<file path="src/rtl/i2c_pkg.sv">
// Shared I2C slave definitions: transmit FSM states, default byte width
// and the SDA level used to release the open-drain line.
package i2c_pkg;

    typedef enum logic [1:0] {
        IDLE     = 2'd0,
        SHIFT    = 2'd1,
        ACK_WAIT = 2'd2
    } tx_state_t;

    localparam int   I2C_BYTE_BITS = 8;
    localparam logic SDA_RELEASE   = 1'b1;

endpackage

</file>
<file path="src/rtl/flex_pts_sr.sv">
// Parallel-to-serial shift register, the transmit mirror of flex_stp_sr.
// Vacated positions fill with the released SDA level, so an idle or fully
// shifted register always presents 1s. serial_next exposes the bit that
// will reach serial_out after the next shift, which lets the owner keep its
// SDA drive fully registered. NUM_BITS must be at least 2.
module flex_pts_sr
    import i2c_pkg::*;
#(
    parameter int NUM_BITS  = I2C_BYTE_BITS,
    parameter bit SHIFT_MSB = 1'b1
) (
    input  logic                clk,
    input  logic                rst,
    input  logic                load_enable,
    input  logic                shift_enable,
    input  logic [NUM_BITS-1:0] parallel_in,
    output logic                serial_out,
    output logic                serial_next
);

    logic [NUM_BITS-1:0] r_data;

    // Load has priority over shift; the shift direction is fixed at elaboration.
    always_ff @(posedge clk or posedge rst) begin
        if (rst) begin
            r_data <= '1;
        end else if (load_enable) begin
            r_data <= parallel_in;
        end else if (shift_enable) begin
            if (SHIFT_MSB) begin
                r_data <= {r_data[NUM_BITS-2:0], SDA_RELEASE};
            end else begin
                r_data <= {SDA_RELEASE, r_data[NUM_BITS-1:1]};
            end
        end
    end

    assign serial_out  = SHIFT_MSB ? r_data[NUM_BITS-1] : r_data[0];
    assign serial_next = SHIFT_MSB ? r_data[NUM_BITS-2] : r_data[1];

endmodule

</file>
<file path="src/rtl/i2c_tx_sr.sv">
// Transmit-side shift engine for the I2C slave. Drives a loaded byte
// MSB-first onto SDA, changing data only after SCL falling edges, then
// releases SDA and samples the master's ACK on the next SCL rising edge.
// Every output comes straight from a flop so SDA never glitches.
module i2c_tx_sr
    import i2c_pkg::*;
#(
    parameter int NUM_BITS = I2C_BYTE_BITS
) (
    input  logic                clk,
    input  logic                rst,
    input  logic                tx_enable,
    input  logic                load_data,
    input  logic [NUM_BITS-1:0] tx_data,
    input  logic                falling_edge_found,
    input  logic                rising_edge_found,
    input  logic                sda_in,
    input  logic                stop_found,
    output logic                sda_out,
    output logic                tx_busy,
    output logic                byte_done,
    output logic                master_ack
);

    localparam int              CNT_W    = (NUM_BITS > 1) ? $clog2(NUM_BITS) : 1;
    localparam logic [CNT_W-1:0] LAST_BIT = CNT_W'(NUM_BITS - 1);

    tx_state_t        r_state;
    tx_state_t        w_next_state;
    logic [CNT_W-1:0] r_bit_cnt;
    logic [CNT_W-1:0] w_bit_cnt_next;
    logic             r_sda_out;
    logic             w_sda_next;
    logic             r_tx_busy;
    logic             r_byte_done;
    logic             w_done_next;
    logic             r_master_ack;
    logic             w_ack_next;
    logic             w_load;
    logic             w_shift;
    logic             w_abort;
    logic             w_serial_out;
    logic             w_serial_next;

    assign w_abort = stop_found | ~tx_enable;

    flex_pts_sr #(
        .NUM_BITS  (NUM_BITS),
        .SHIFT_MSB (1'b1)
    ) u_shift_reg (
        .clk          (clk),
        .rst          (rst),
        .load_enable  (w_load),
        .shift_enable (w_shift),
        .parallel_in  (tx_data),
        .serial_out   (w_serial_out),
        .serial_next  (w_serial_next)
    );

    // Next-state logic: abort wins over everything, then per-state edge handling.
    always_comb begin
        w_next_state   = r_state;
        w_bit_cnt_next = r_bit_cnt;
        w_sda_next     = r_sda_out;
        w_done_next    = 1'b0;
        w_ack_next     = r_master_ack;
        w_load         = 1'b0;
        w_shift        = 1'b0;

        if (w_abort) begin
            w_next_state = IDLE;
            w_sda_next   = SDA_RELEASE;
        end else begin
            case (r_state)
                IDLE: begin
                    w_sda_next = SDA_RELEASE;
                    if (load_data) begin
                        w_load         = 1'b1;
                        w_bit_cnt_next = '0;
                        w_next_state   = SHIFT;
                        w_sda_next     = tx_data[NUM_BITS-1];
                    end
                end
                SHIFT: begin
                    w_sda_next = w_serial_out;
                    if (falling_edge_found) begin
                        if (r_bit_cnt == LAST_BIT) begin
                            w_next_state = ACK_WAIT;
                            w_sda_next   = SDA_RELEASE;
                        end else begin
                            w_shift        = 1'b1;
                            w_bit_cnt_next = r_bit_cnt + CNT_W'(1);
                            w_sda_next     = w_serial_next;
                        end
                    end
                end
                ACK_WAIT: begin
                    w_sda_next = SDA_RELEASE;
                    if (rising_edge_found) begin
                        w_ack_next   = ~sda_in;
                        w_done_next  = 1'b1;
                        w_next_state = IDLE;
                    end
                end
                default: begin
                    w_next_state = IDLE;
                    w_sda_next   = SDA_RELEASE;
                end
            endcase
        end
    end

    // State, counter and output registers; reset releases SDA immediately.
    always_ff @(posedge clk or posedge rst) begin
        if (rst) begin
            r_state      <= IDLE;
            r_bit_cnt    <= '0;
            r_sda_out    <= SDA_RELEASE;
            r_tx_busy    <= 1'b0;
            r_byte_done  <= 1'b0;
            r_master_ack <= 1'b0;
        end else begin
            r_state      <= w_next_state;
            r_bit_cnt    <= w_bit_cnt_next;
            r_sda_out    <= w_sda_next;
            r_tx_busy    <= (w_next_state != IDLE);
            r_byte_done  <= w_done_next;
            r_master_ack <= w_ack_next;
        end
    end

    assign sda_out    = r_sda_out;
    assign tx_busy    = r_tx_busy;
    assign byte_done  = r_byte_done;
    assign master_ack = r_master_ack;

endmodule

</file>
<file path="config.mk">
export PLATFORM = asap7
export DESIGN_NAME = i2c_tx_sr
export DESIGN_NICKNAME = d
export VERILOG_FILES = /design/src/rtl/i2c_pkg.sv /design/src/rtl/flex_pts_sr.sv /design/src/rtl/i2c_tx_sr.sv
export SDC_FILE = /design/constraint.sdc
export NUM_CORES = 1
export LEC_CHECK = 0
export BUFFER_PORTS_ARGS = -buffer_cell BUFx4_ASAP7_75t_R
export CORE_UTILIZATION = 30
export CORNER = WC
export DETAILED_ROUTE_END_ITERATION = 7
export HOLD_SLACK_MARGIN = 8.0
export MAX_ROUTING_LAYER = M5
export PLACE_DENSITY = 0.54
export SYNTH_ARGS = -nofsm -noshare
export SYNTH_HDL_FRONTEND = slang
export SYNTH_SLANG_ARGS = --single-unit
</file>
<file path="constraint.sdc">
# times in ps, capacitances in fF
create_clock -name clk -period 350 [get_ports clk]
set_input_delay 0 -clock clk [delete_from_list [all_inputs] [get_ports clk]]
set_output_delay 0 -clock clk [all_outputs]
set_load 1 [all_outputs]
</file>
==> flow_summary.toml, run 1 <==
[yosys]
synth_top_area_share = 0.4717
ys_top_cells_by_count = "20 x INVx1, 17 x DFFASRHQNx1, 9 x OA211x2, 7 x AOI221x1, 5 x AO21x1"
ys_warn_count = 1
yosysSeqAreaShare = 0.4717
synth_seq_cells = 17
synthCells = 89
avgSynthCellArea_sq_um = 0.1535
synth.most_common_cell = "INVx1"
synth.largest_area_cell = "DFFASRHQNx1"
synth-async-reset-ratio = 1.000
yosys_most_used_dff = "DFFASRHQNx1"
syn-cell-area_sq_um = 13.66
ys_types = 26
synth_area_leaders = "DFFASRHQNx1 47%, AOI221x1 10%, OA211x2 7.7%, INVx1 6.4%, AND5x1 3.4%"

[clock_network]
clockBufferDepth = 2
cts_inserted_buffers = 3
clk_pin_slew_ps = 45
cts_root_buf = "BUFx2"
cts_tree = "done"
cts_sinks = 17
clock_latency_ps = 65
htree_levels = 1

[placed_design]
dp_hpwl_microns = 216.5
place_inst = 180
io_buffers = 19
gp_congestion = 0.4826
place_area_sq_um = 18.15

[detailed_routing]
routed_wl_microns = 290
via_per_inst = 5.654
dr.pass1.iters = 2
drc_errors = 0
ant_nets = 0
wl_per_cell_microns = 1.374
dr_total_vias = 1193
drt_iter0_drc = 18

[power]
seq_power_share = 0.478
power_density_nw_per_um2 = 4602
swShare = 0.2987
combPwrFrac = 0.281
peakVddDrop_mv = 1.035
p_int_mw = 0.06605
p_sw_mw = 0.02822
power_mw = 0.09447
p_clk_frac = 0.241
cellLeakagePower_nw = 201.3

[timing]
finClkSkew_ps = 4.992
finalCritPeriodShare = 0.9942
worst_pin_slew_ps = 177.7
rsz0062_at_grt = "yes"
slew_headroom = 0.4446
max_freq_ghz = 2.874
finalCriticalPeriod_ps = 348.0
hold_viol_final = 0
report.final.slew_viol_count = 0
setup_violations = 0

[cells_and_area]
fill_cells = 240
fin_cells = 211
drive_gt1_frac = 0.4785
fin_area_sq_um = 20.53
syn_to_final_growth_pct = 50.27
fin_nets = 180
antenna_cells = 0

[floorplan]
fp-row-count = 24
boundaryPins = 20
dieArea_sq_um = 76.53
die_w_microns = 8.748
die_y_microns = 8.748
initial_utilization = 0.3148
design.core.area_sq_um = 43.39

[run]
max_cap_violations = 0

[worst_setup_path]
critPathKind = "reg -> reg"
path_cells = "BUFx2, OR5x1, OA211x2, AOI221x1"
cp_slowest_stage_delay_ps = 116
cp.depth = 4
r2r_setup_slack_ps = 2
crit_path_top_delay_cell = "DFFASRHQNx1"
r2r-start = "r_state[0]"
critPathLaunchType = "flip-flop"
crit_buf_inv = 1
cpLargestDelayFamily = "flip-flops"
end_kind = "flip-flop"
r2r-end = "u_shift_reg.r_data[5]"
reg2reg_depth = 4
crit_end = "u_shift_reg.r_data[5]"
required_ps = 386
crit_arrival_ps = 384
cp_max_fo = 5
crit_path_start = "r_state[0]"

[outcome]
status = "finished clean"

[global_routing]
grt.total_usage = 0.06605
grt_max_degree = 11
grt_overflow = 0
grt_pass1_wl_microns = 505
grt_pass1_vias = 1206

[hold_path]
min_path_type = "in -> reg"
==> power by group through the flow <==
stage	Combinational, mW	Sequential, mW	Clock, mW
after floorplan	0.0159	0.0455	0
after global placement	0.0223	0.0461	0
final	0.0266	0.0451	0.0228
after global routing	0.0281	0.0454	0.0249
after CTS	0.0265	0.0451	0.0238
after detailed placement	0.0224	0.0461	0
==> sequential cells by signal (all words and copies together), names as in the netlist <==
register,cells
r_state,2
r_bit_cnt,3
sda_out,1
master_ack,1
byte_done,1
tx_busy,1
u_shift_reg.r_data,8
==> layout by cell type, fill, tap and decap left out <==
cell type,Yosys,routed
AOI22x1,1,1
OR3x1,3,3
NAND2x1,2,2
OA22x2,1,1
BUFx3,0,3
OR5x2,0,1
OR5x1,1,1
AND3x1,1,1
OA211x2,9,9
AOI221x1,7,7
OR3x2,0,1
NAND3x1,1,1
NOR2x1,1,1
NOR2x2,1,1
DFFASRHQNx1,17,17
BUFx4,0,19
TIEHIx1,1,17
OA21x2,1,1
BUFx2,2,38
AO21x1,5,5
AO221x1,1,1
INVx2,1,1
OR2x2,1,1
AND4x1,1,1
INVx1,20,20
AND2x2,1,1
AO32x1,3,3
AND5x1,4,4
OA31x2,1,1
==> timing repair <==
action                     CTS  global route
setup buffers                2             0
gates resized for setup      2             2
cloned                       2             0
hold buffers                23             0
hold endpoints to repair    21             0
setup endpoints to repair    8             9
pin swaps                    3             0
==> worst min path at each step <==
stage                     from                    end  slack, ps  cells past startpoint
global route         load_data             r_state[0]          9                      3
detailed placement      sda_in             master_ack         47                      3
global placement        sda_in             master_ack         46                      3
CTS                  load_data             r_state[0]          9                      3
finish               load_data             r_state[0]         11                      3
floorplan           tx_data[1]  u_shift_reg.r_data[1]         10                      2
==> through the flow <==
stage	TNS, ps	setup WS [ps]	hold WS, ps	utilization
after floorplan	-64.05	-8.704	10.21	-
after global placement	-19.73	-4.663	45.95	0.4183
after detailed placement	-36.87	-8.746	46.87	0.4183
after CTS	0	3.098	9.257	0.4724
after global routing	-27.87	-6.614	9.370	0.4731
final	0	2.045	11.04	0.4731
==> worst register-to-register path, stage delays in order (launching register included) <==
cell	delay, ps
DFFASRHQNx1	116
BUFx2	44
OR5x1	78
OA211x2	59
AOI221x1	22
==> final cells by class <==
| class | count | area [sq um] | share of cell area |
|---|---|---|---|
| clock buffers | 4 | 0.2916 | 0.01420 |
| well taps | 48 | 1.400 | 0.06818 |
| multi-input cells | 48 | 6.036 | 0.2940 |
| repair buffers | 56 | 4.680 | 0.2280 |
| tie cells | 17 | 0.7436 | 0.03622 |
| inverters | 21 | 0.9331 | 0.04545 |
| flip-flops and latches | 17 | 6.444 | 0.3139 |
==> logic make-up (layout without fill, tap and decap cells) <==
logic type | count (synthesis) | in the layout | synth area share
compound gates | 29 | 29 | 0.2946
buf+inv | 25 | 81 | 0.1003
flops | 17 | 17 | 0.4717
simple gates | 17 | 19 | 0.1302
other cells | 1 | 17 | 0.003202
==> metal layers <==
metal / routed length [microns] / track usage / share of wire / vias up
M6: 0 / - / 0 / 0
M7: 0 / - / 0 / -
M1: - / - / - / 462
M5: 16 / 0.02413 / 0.055 / 0
M3: 148 / 0.1053 / 0.51 / 61
M4: 16 / 0.01340 / 0.055 / 25
M2: 110 / 0.1038 / 0.38 / 645
No activity file was read; power rests on OpenSTA's default activity.
==> run 2: changes to the inputs <==
--- a/config.mk
+++ b/config.mk
@@ -11,7 +11,7 @@
 export DETAILED_ROUTE_END_ITERATION = 7
 export HOLD_SLACK_MARGIN = 8.0
 export MAX_ROUTING_LAYER = M5
-export PLACE_DENSITY = 0.54
+export PLACE_DENSITY = 0.52
 export SYNTH_ARGS = -nofsm -noshare
 export SYNTH_HDL_FRONTEND = slang
 export SYNTH_SLANG_ARGS = --single-unit
==> constraint.sdc (replaced) <==
# times in ps, capacitances in fF
create_clock -name clk -period 405 [get_ports clk]
set_input_delay 0 -clock clk [delete_from_list [all_inputs] [get_ports clk]]
set_output_delay 0 -clock clk [all_outputs]
set_load 1 [all_outputs]
==> run 2 against run 1 <==
Compared with the run above: global-route usage down 0.67 points; critical path type unchanged; worst setup slack better by 27 ps; die area unchanged; combinational power down 21%.
==> flow_summary.toml, run 2 (synthesized netlist as in run 1, its figures left out) <==
[outcome]
status = "finished clean"

[worst_setup_path]
crit_path_top_delay_cell = "OR5x1"
cp_slowest_stage_delay_ps = 114
cpLargestDelayFamily = "simple AND/OR/NAND/NOR gates"
path_cells = "INVx1, OR5x1, OA211x2, AOI221x1"
end_kind = "flip-flop"
crit_arrival_ps = 412
crit_buf_inv = 1
required_ps = 441
critPathLaunchType = "flip-flop"
cp_max_fo = 11
critPathKind = "reg -> reg"

[placed_design]
place_area_sq_um = 17.34
gp_congestion = 0.5044
io_buffers = 19
dp_hpwl_microns = 191.7

[timing]
finClkSkew_ps = 2.883
hold_viol_final = 0
max_freq_ghz = 2.658
finalCriticalPeriod_ps = 376.2
finalCritPeriodShare = 0.9290
rsz0062_at_grt = "no"
fin_setup_tns_ps = 0
report.final.slew_viol_count = 0
setup_violations = 0
slew_headroom = 0.1645
worst_pin_slew_ps = 267.4

[floorplan]
die_w_microns = 8.748
fp-row-count = 24
dieArea_sq_um = 76.53
initial_utilization = 0.3148
boundaryPins = 20
design.core.area_sq_um = 43.39
die_y_microns = 8.748

[global_routing]
grt_overflow = 0
grt_max_degree = 18
grt_pass1_wl_microns = 456
grt_pass1_vias = 1025
grt.total_usage = 0.05932

[detailed_routing]
wl_per_cell_microns = 1.294
routed_wl_microns = 255
dr.pass1.iters = 3
drc_errors = 0
dr_wl_m3_microns = 121
m4_length_microns = 12
wl_m2_microns = 104
via_per_inst = 5.523
drt_iter0_drc = 53
dr_total_vias = 1088
ant_nets = 0

[cells_and_area]
drive_gt1_frac = 0.4295
largest_reg_flops = 8
mostFrequentLayoutCell = "BUFx2"
antenna_cells = 0
layout_common_cells = "28 x BUFx2, 20 x INVx1, 19 x BUFx4, 17 x DFFASRHQNx1, 17 x TIEHIx1"
fin_area_sq_um = 19.51
finalCoreUtilization = 0.4496
reg_top3 = "u_shift_reg.r_data x8, r_bit_cnt x3, r_state x2"
fill_cells = 241
syn_to_final_growth_pct = 42.80
fin_nets = 166
largest_register = "u_shift_reg.r_data"

[clock_network]
clockBufferDepth = 2
htree_levels = 1
clock_latency_ps = 64
cts_root_buf = "BUFx2"
cts_sinks = 17
clk_pin_slew_ps = 49
cts_inserted_buffers = 3
cts_tree = "done"

[power]
peakVddDrop_mv = 1.055
power_mw = 0.08631
cellLeakagePower_nw = 182.3
power_density_nw_per_um2 = 4424

[hold_path]
min_path_type = "in -> reg"

[run]
max_cap_violations = 0
[run 2: path summary, 6_finish.rpt]
check,start,end,slack (ps),cells past startpoint
worst max-delay path,r_state[1],u_shift_reg.r_data[1],29,4
worst min-delay path,tx_enable,byte_done,13,3
worst max register to register,r_state[1],u_shift_reg.r_data[1],29,4
worst min register to register,u_shift_reg.r_data[1],u_shift_reg.r_data[2],82,1
max in group asynchronous,rst,u_shift_reg.r_data[0],257,3
min in group asynchronous,rst,master_ack,29,3
[run 2: per-layer routing]
| metal | share of wire | vias to the layer above | global-route usage |
|---|---|---|---|
| M1 | - | 428 | - |
| M7 | 0 | - | - |
| M4 | 0.047 | 21 | 0.01930 |
| M5 | 0.063 | 0 | 0.02020 |
| M6 | 0 | 0 | - |
| M3 | 0.47 | 43 | 0.08499 |
| M2 | 0.41 | 596 | 0.09923 |
[run 2: power by group]
group | total (mW) | switching (mW) | internal, mW
registers | 0.0392 | 0.00334 | 0.0358
clock network | 0.0263 | 0.0122 | 0.0140
logic | 0.0209 | 0.00847 | 0.0123
total | 0.0863 | 0.0240 | 0.0621
[run 2: worst register-to-register path: cells and delay by family (launching register included)]
kind / cells / stage delay [ps]
AOI/OAI and AO/OA: 2 / 98
buffers and inverters: 1 / 29
DFF: 1 / 106
and+or+nand+nor: 1 / 114
[run 2: cell type report]
type                       count  area [sq um]  share of cell area
timing repair buffer          44         3.762              0.1928
inverter                      21        0.9331             0.04783
tie                           17        0.7436             0.03812
multi-input combinational     46         5.803              0.2975
clock buffer                   4        0.4228             0.02167
tap                           48         1.400             0.07175
sequential                    17         6.444              0.3303
[run 2: what timing repair did]
item | CTS | global route
hold endpoints to repair | 20 | 1
hold buffers | 23 | 1
setup buffers | 0 | 0
resized for setup | 0 | 0
[run 2: stage by stage]
stage / hold WS [ps] / instances / setup WS, ps
5_1_grt: 9.293 / 197 / 9.967
3_3_place_gp: 44.82 / 169 / 34.36
6_report: 13.07 / 197 / 28.77
4_1_cts: 8.246 / 196 / 25.61
2_1_floorplan: 10.21 / 105 / 46.30
3_5_place_dp: 45.92 / 169 / 29.90
==> run 3: changes to the inputs <==
--- a/config.mk
+++ b/config.mk
@@ -5,13 +5,14 @@
 export SDC_FILE = /design/constraint.sdc
 export NUM_CORES = 1
 export LEC_CHECK = 0
+export ABC_AREA = 1
 export BUFFER_PORTS_ARGS = -buffer_cell BUFx4_ASAP7_75t_R
 export CORE_UTILIZATION = 30
 export CORNER = WC
 export DETAILED_ROUTE_END_ITERATION = 7
 export HOLD_SLACK_MARGIN = 8.0
 export MAX_ROUTING_LAYER = M5
-export PLACE_DENSITY = 0.52
+export PLACE_DENSITY = 0.51
 export SYNTH_ARGS = -nofsm -noshare
 export SYNTH_HDL_FRONTEND = slang
 export SYNTH_SLANG_ARGS = --single-unit
==> run 3 against run 2 <==
Compared with the run above: synthesized area rose by 19%; clock skew rose by 3.5 ps; via count rose by 1.1%.
==> flow_summary.toml, run 3 <==
[outcome]
status = "finished clean"

[timing]
slew_headroom = 0.4366
fin_ws_ps = 19.37
setup_violations = 0
finalCriticalPeriod_ps = 385.6
max_freq_ghz = 2.593
finalCritPeriodShare = 0.9522
fin_setup_tns_ps = 0
finClkSkew_ps = 6.394
rsz0062_at_grt = "no"
worst_pin_slew_ps = 180.3
hold_viol_final = 0
report.final.slew_viol_count = 0

[worst_setup_path]
crit_arrival_ps = 424
end_kind = "flip-flop"
r2r-start = "r_state[1]"
critPathKind = "reg -> reg"
r2r_setup_slack_ps = 19
required_ps = 444
crit_path_start = "r_state[1]"
reg2reg_depth = 6
critPathLaunchType = "flip-flop"
cp_max_fo = 7

[yosys]
synth_area_leaders = "DFFASRHQNx1 40%, OAI21x1 14%, NAND3x1 8.9%, NOR2x1 8.6%, INVx1 7.0%"
ys_top_cells_by_count = "26 x INVx1, 19 x OAI21x1, 17 x DFFASRHQNx1, 16 x NOR2x1, 9 x NAND3x1"
yosysSeqAreaShare = 0.3975
synthCells = 115
yosys_most_used_dff = "DFFASRHQNx1"
syn-cell-area_sq_um = 16.21
synth_seq_cells = 17
avgSynthCellArea_sq_um = 0.1410
synth_top_area_share = 0.3975
synth.most_common_cell = "INVx1"
synth.largest_area_cell = "DFFASRHQNx1"
synth-async-reset-ratio = 1.000
ys_types = 18
ys_warn_count = 1

[floorplan]
initial_utilization = 0.3168
fp-row-count = 26
die_w_microns = 9.351
boundaryPins = 20
dieArea_sq_um = 87.44
die_y_microns = 9.351
design.core.area_sq_um = 51.18

[detailed_routing]
via_per_inst = 4.721
drt_iter0_drc = 40
m4_length_microns = 15
dr_total_vias = 1100
routed_wl_microns = 288
ant_nets = 0
wl_m2_microns = 120
wl_per_cell_microns = 1.236
dr_wl_m3_microns = 144
drc_errors = 0
dr.pass1.iters = 2

[hold_path]
hp-start = "rising_edge_found"
min_path_cells = 6
min_path_type = "in -> reg"

[cells_and_area]
fill_cells = 251
drive_gt1_frac = 0.3481
syn_to_final_growth_pct = 38.22
multiInputGateArea_sq_um = 7.829
fin_nets = 198
mostFrequentLayoutCell = "BUFx2"
antenna_cells = 0
seq_area_sq_um = 6.444
reg_top3 = "u_shift_reg.r_data x8, r_bit_cnt x3, r_state x2"
layout_common_cells = "31 x BUFx2, 26 x INVx1, 19 x OAI21x1, 19 x BUFx4"
largest_reg_flops = 8
largest_register = "u_shift_reg.r_data"

[clock_network]
clockBufferDepth = 2
cts_inserted_buffers = 3
clk_pin_slew_ps = 52
cts_sinks = 17
cts_root_buf = "BUFx2"
htree_levels = 1
clock_latency_ps = 67
cts_tree = "done"

[power]
power_density_nw_per_um2 = 4866
combPwrFrac = 0.355
swShare = 0.3609
p_clk_frac = 0.249
power_mw = 0.1090
p_int_mw = 0.06948
peakVddDrop_mv = 1.435
seq_power_share = 0.396
p_sw_mw = 0.03935
cellLeakagePower_nw = 218.3

[run]
max_cap_violations = 0

[placed_design]
gp_congestion = 0.5195
post-place-ws_ps = 9.448
io_buffers = 19
dp_hpwl_microns = 221.6

[global_routing]
grt_pass1_wl_microns = 513
grt_max_degree = 16
grt_overflow = 0
grt_pass1_vias = 1127
grt.total_usage = 0.05976
run 3: cell families (layout without fill, tap and decap cells):
family | after synthesis | in the layout | share of synthesized area
flip-flops | 17 | 17 | 0.3975
other | 1 | 17 | 0.002698
buffers and inverters | 31 | 81 | 0.1169
AO/OA/AOI/OAI | 25 | 25 | 0.1781
AND/OR/NAND/NOR | 41 | 41 | 0.3049
run 3: final timing paths:
path / to
max: u_shift_reg.r_data[3]
min: r_state[1]
max reg2reg: u_shift_reg.r_data[3]
min reg2reg: u_shift_reg.r_data[2]
max in group asynchronous: tx_busy
min in group asynchronous: u_shift_reg.r_data[1]
run 3: repair_timing:
action | in CTS | in global routing
setup buffers | 0 | 3
hold buffers | 22 | 0
setup endpoints to repair | 0 | 7
gates resized for setup | 0 | 1
endpoints found under the hold margin | 22 | 0
run 3: worst max-delay path, cell delays in order (launching register included):
cell,delay (ps)
DFFASRHQNx1,134
NAND2x2,44
NOR2x2,34
NAND2x2,46
BUFx3,57
NAND3x1,24
OAI21x1,15
run 3: power by group through the flow:
stage	clock network [mW]	logic [mW]	registers, mW
after floorplan	0	0.0296	0.0437
after global placement	0	0.0359	0.0441
after detailed placement	0	0.0360	0.0442
after CTS	0.0280	0.0387	0.0432
after global routing	0.0286	0.0412	0.0437
final	0.0272	0.0387	0.0432
run 3: cell type report:
class                   count  area share
clock buffers               4     0.01887
inverters                  29     0.06181
multi-input cells          66      0.3494
flip-flops and latches     17      0.2876
well taps                  52     0.06766
tie cells                  17     0.03318
repair buffers             48      0.1815
run 3: per-stage QoR:
step           std cells    util  hold WS (ps)  cell area (sq um)
2_1_floorplan        131       -         9.799              16.91
3_3_place_gp         204  0.3937         49.95              20.15
3_5_place_dp         204  0.3937         50.52              20.15
4_1_cts              230  0.4333         11.16              22.18
5_1_grt              233  0.4379         16.16              22.41
6_report             233  0.4379         14.27              22.41
run 3: metal layers:
metal / GRT usage / share of wire / up-vias
M1: - / - / 466
M2: 0.1048 / 0.42 / 592
M3: 0.09071 / 0.50 / 34
M4: 0.01125 / 0.052 / 8
M5: 0.01615 / 0.024 / 0
M6: - / 0 / 0
M7: - / 0 / -
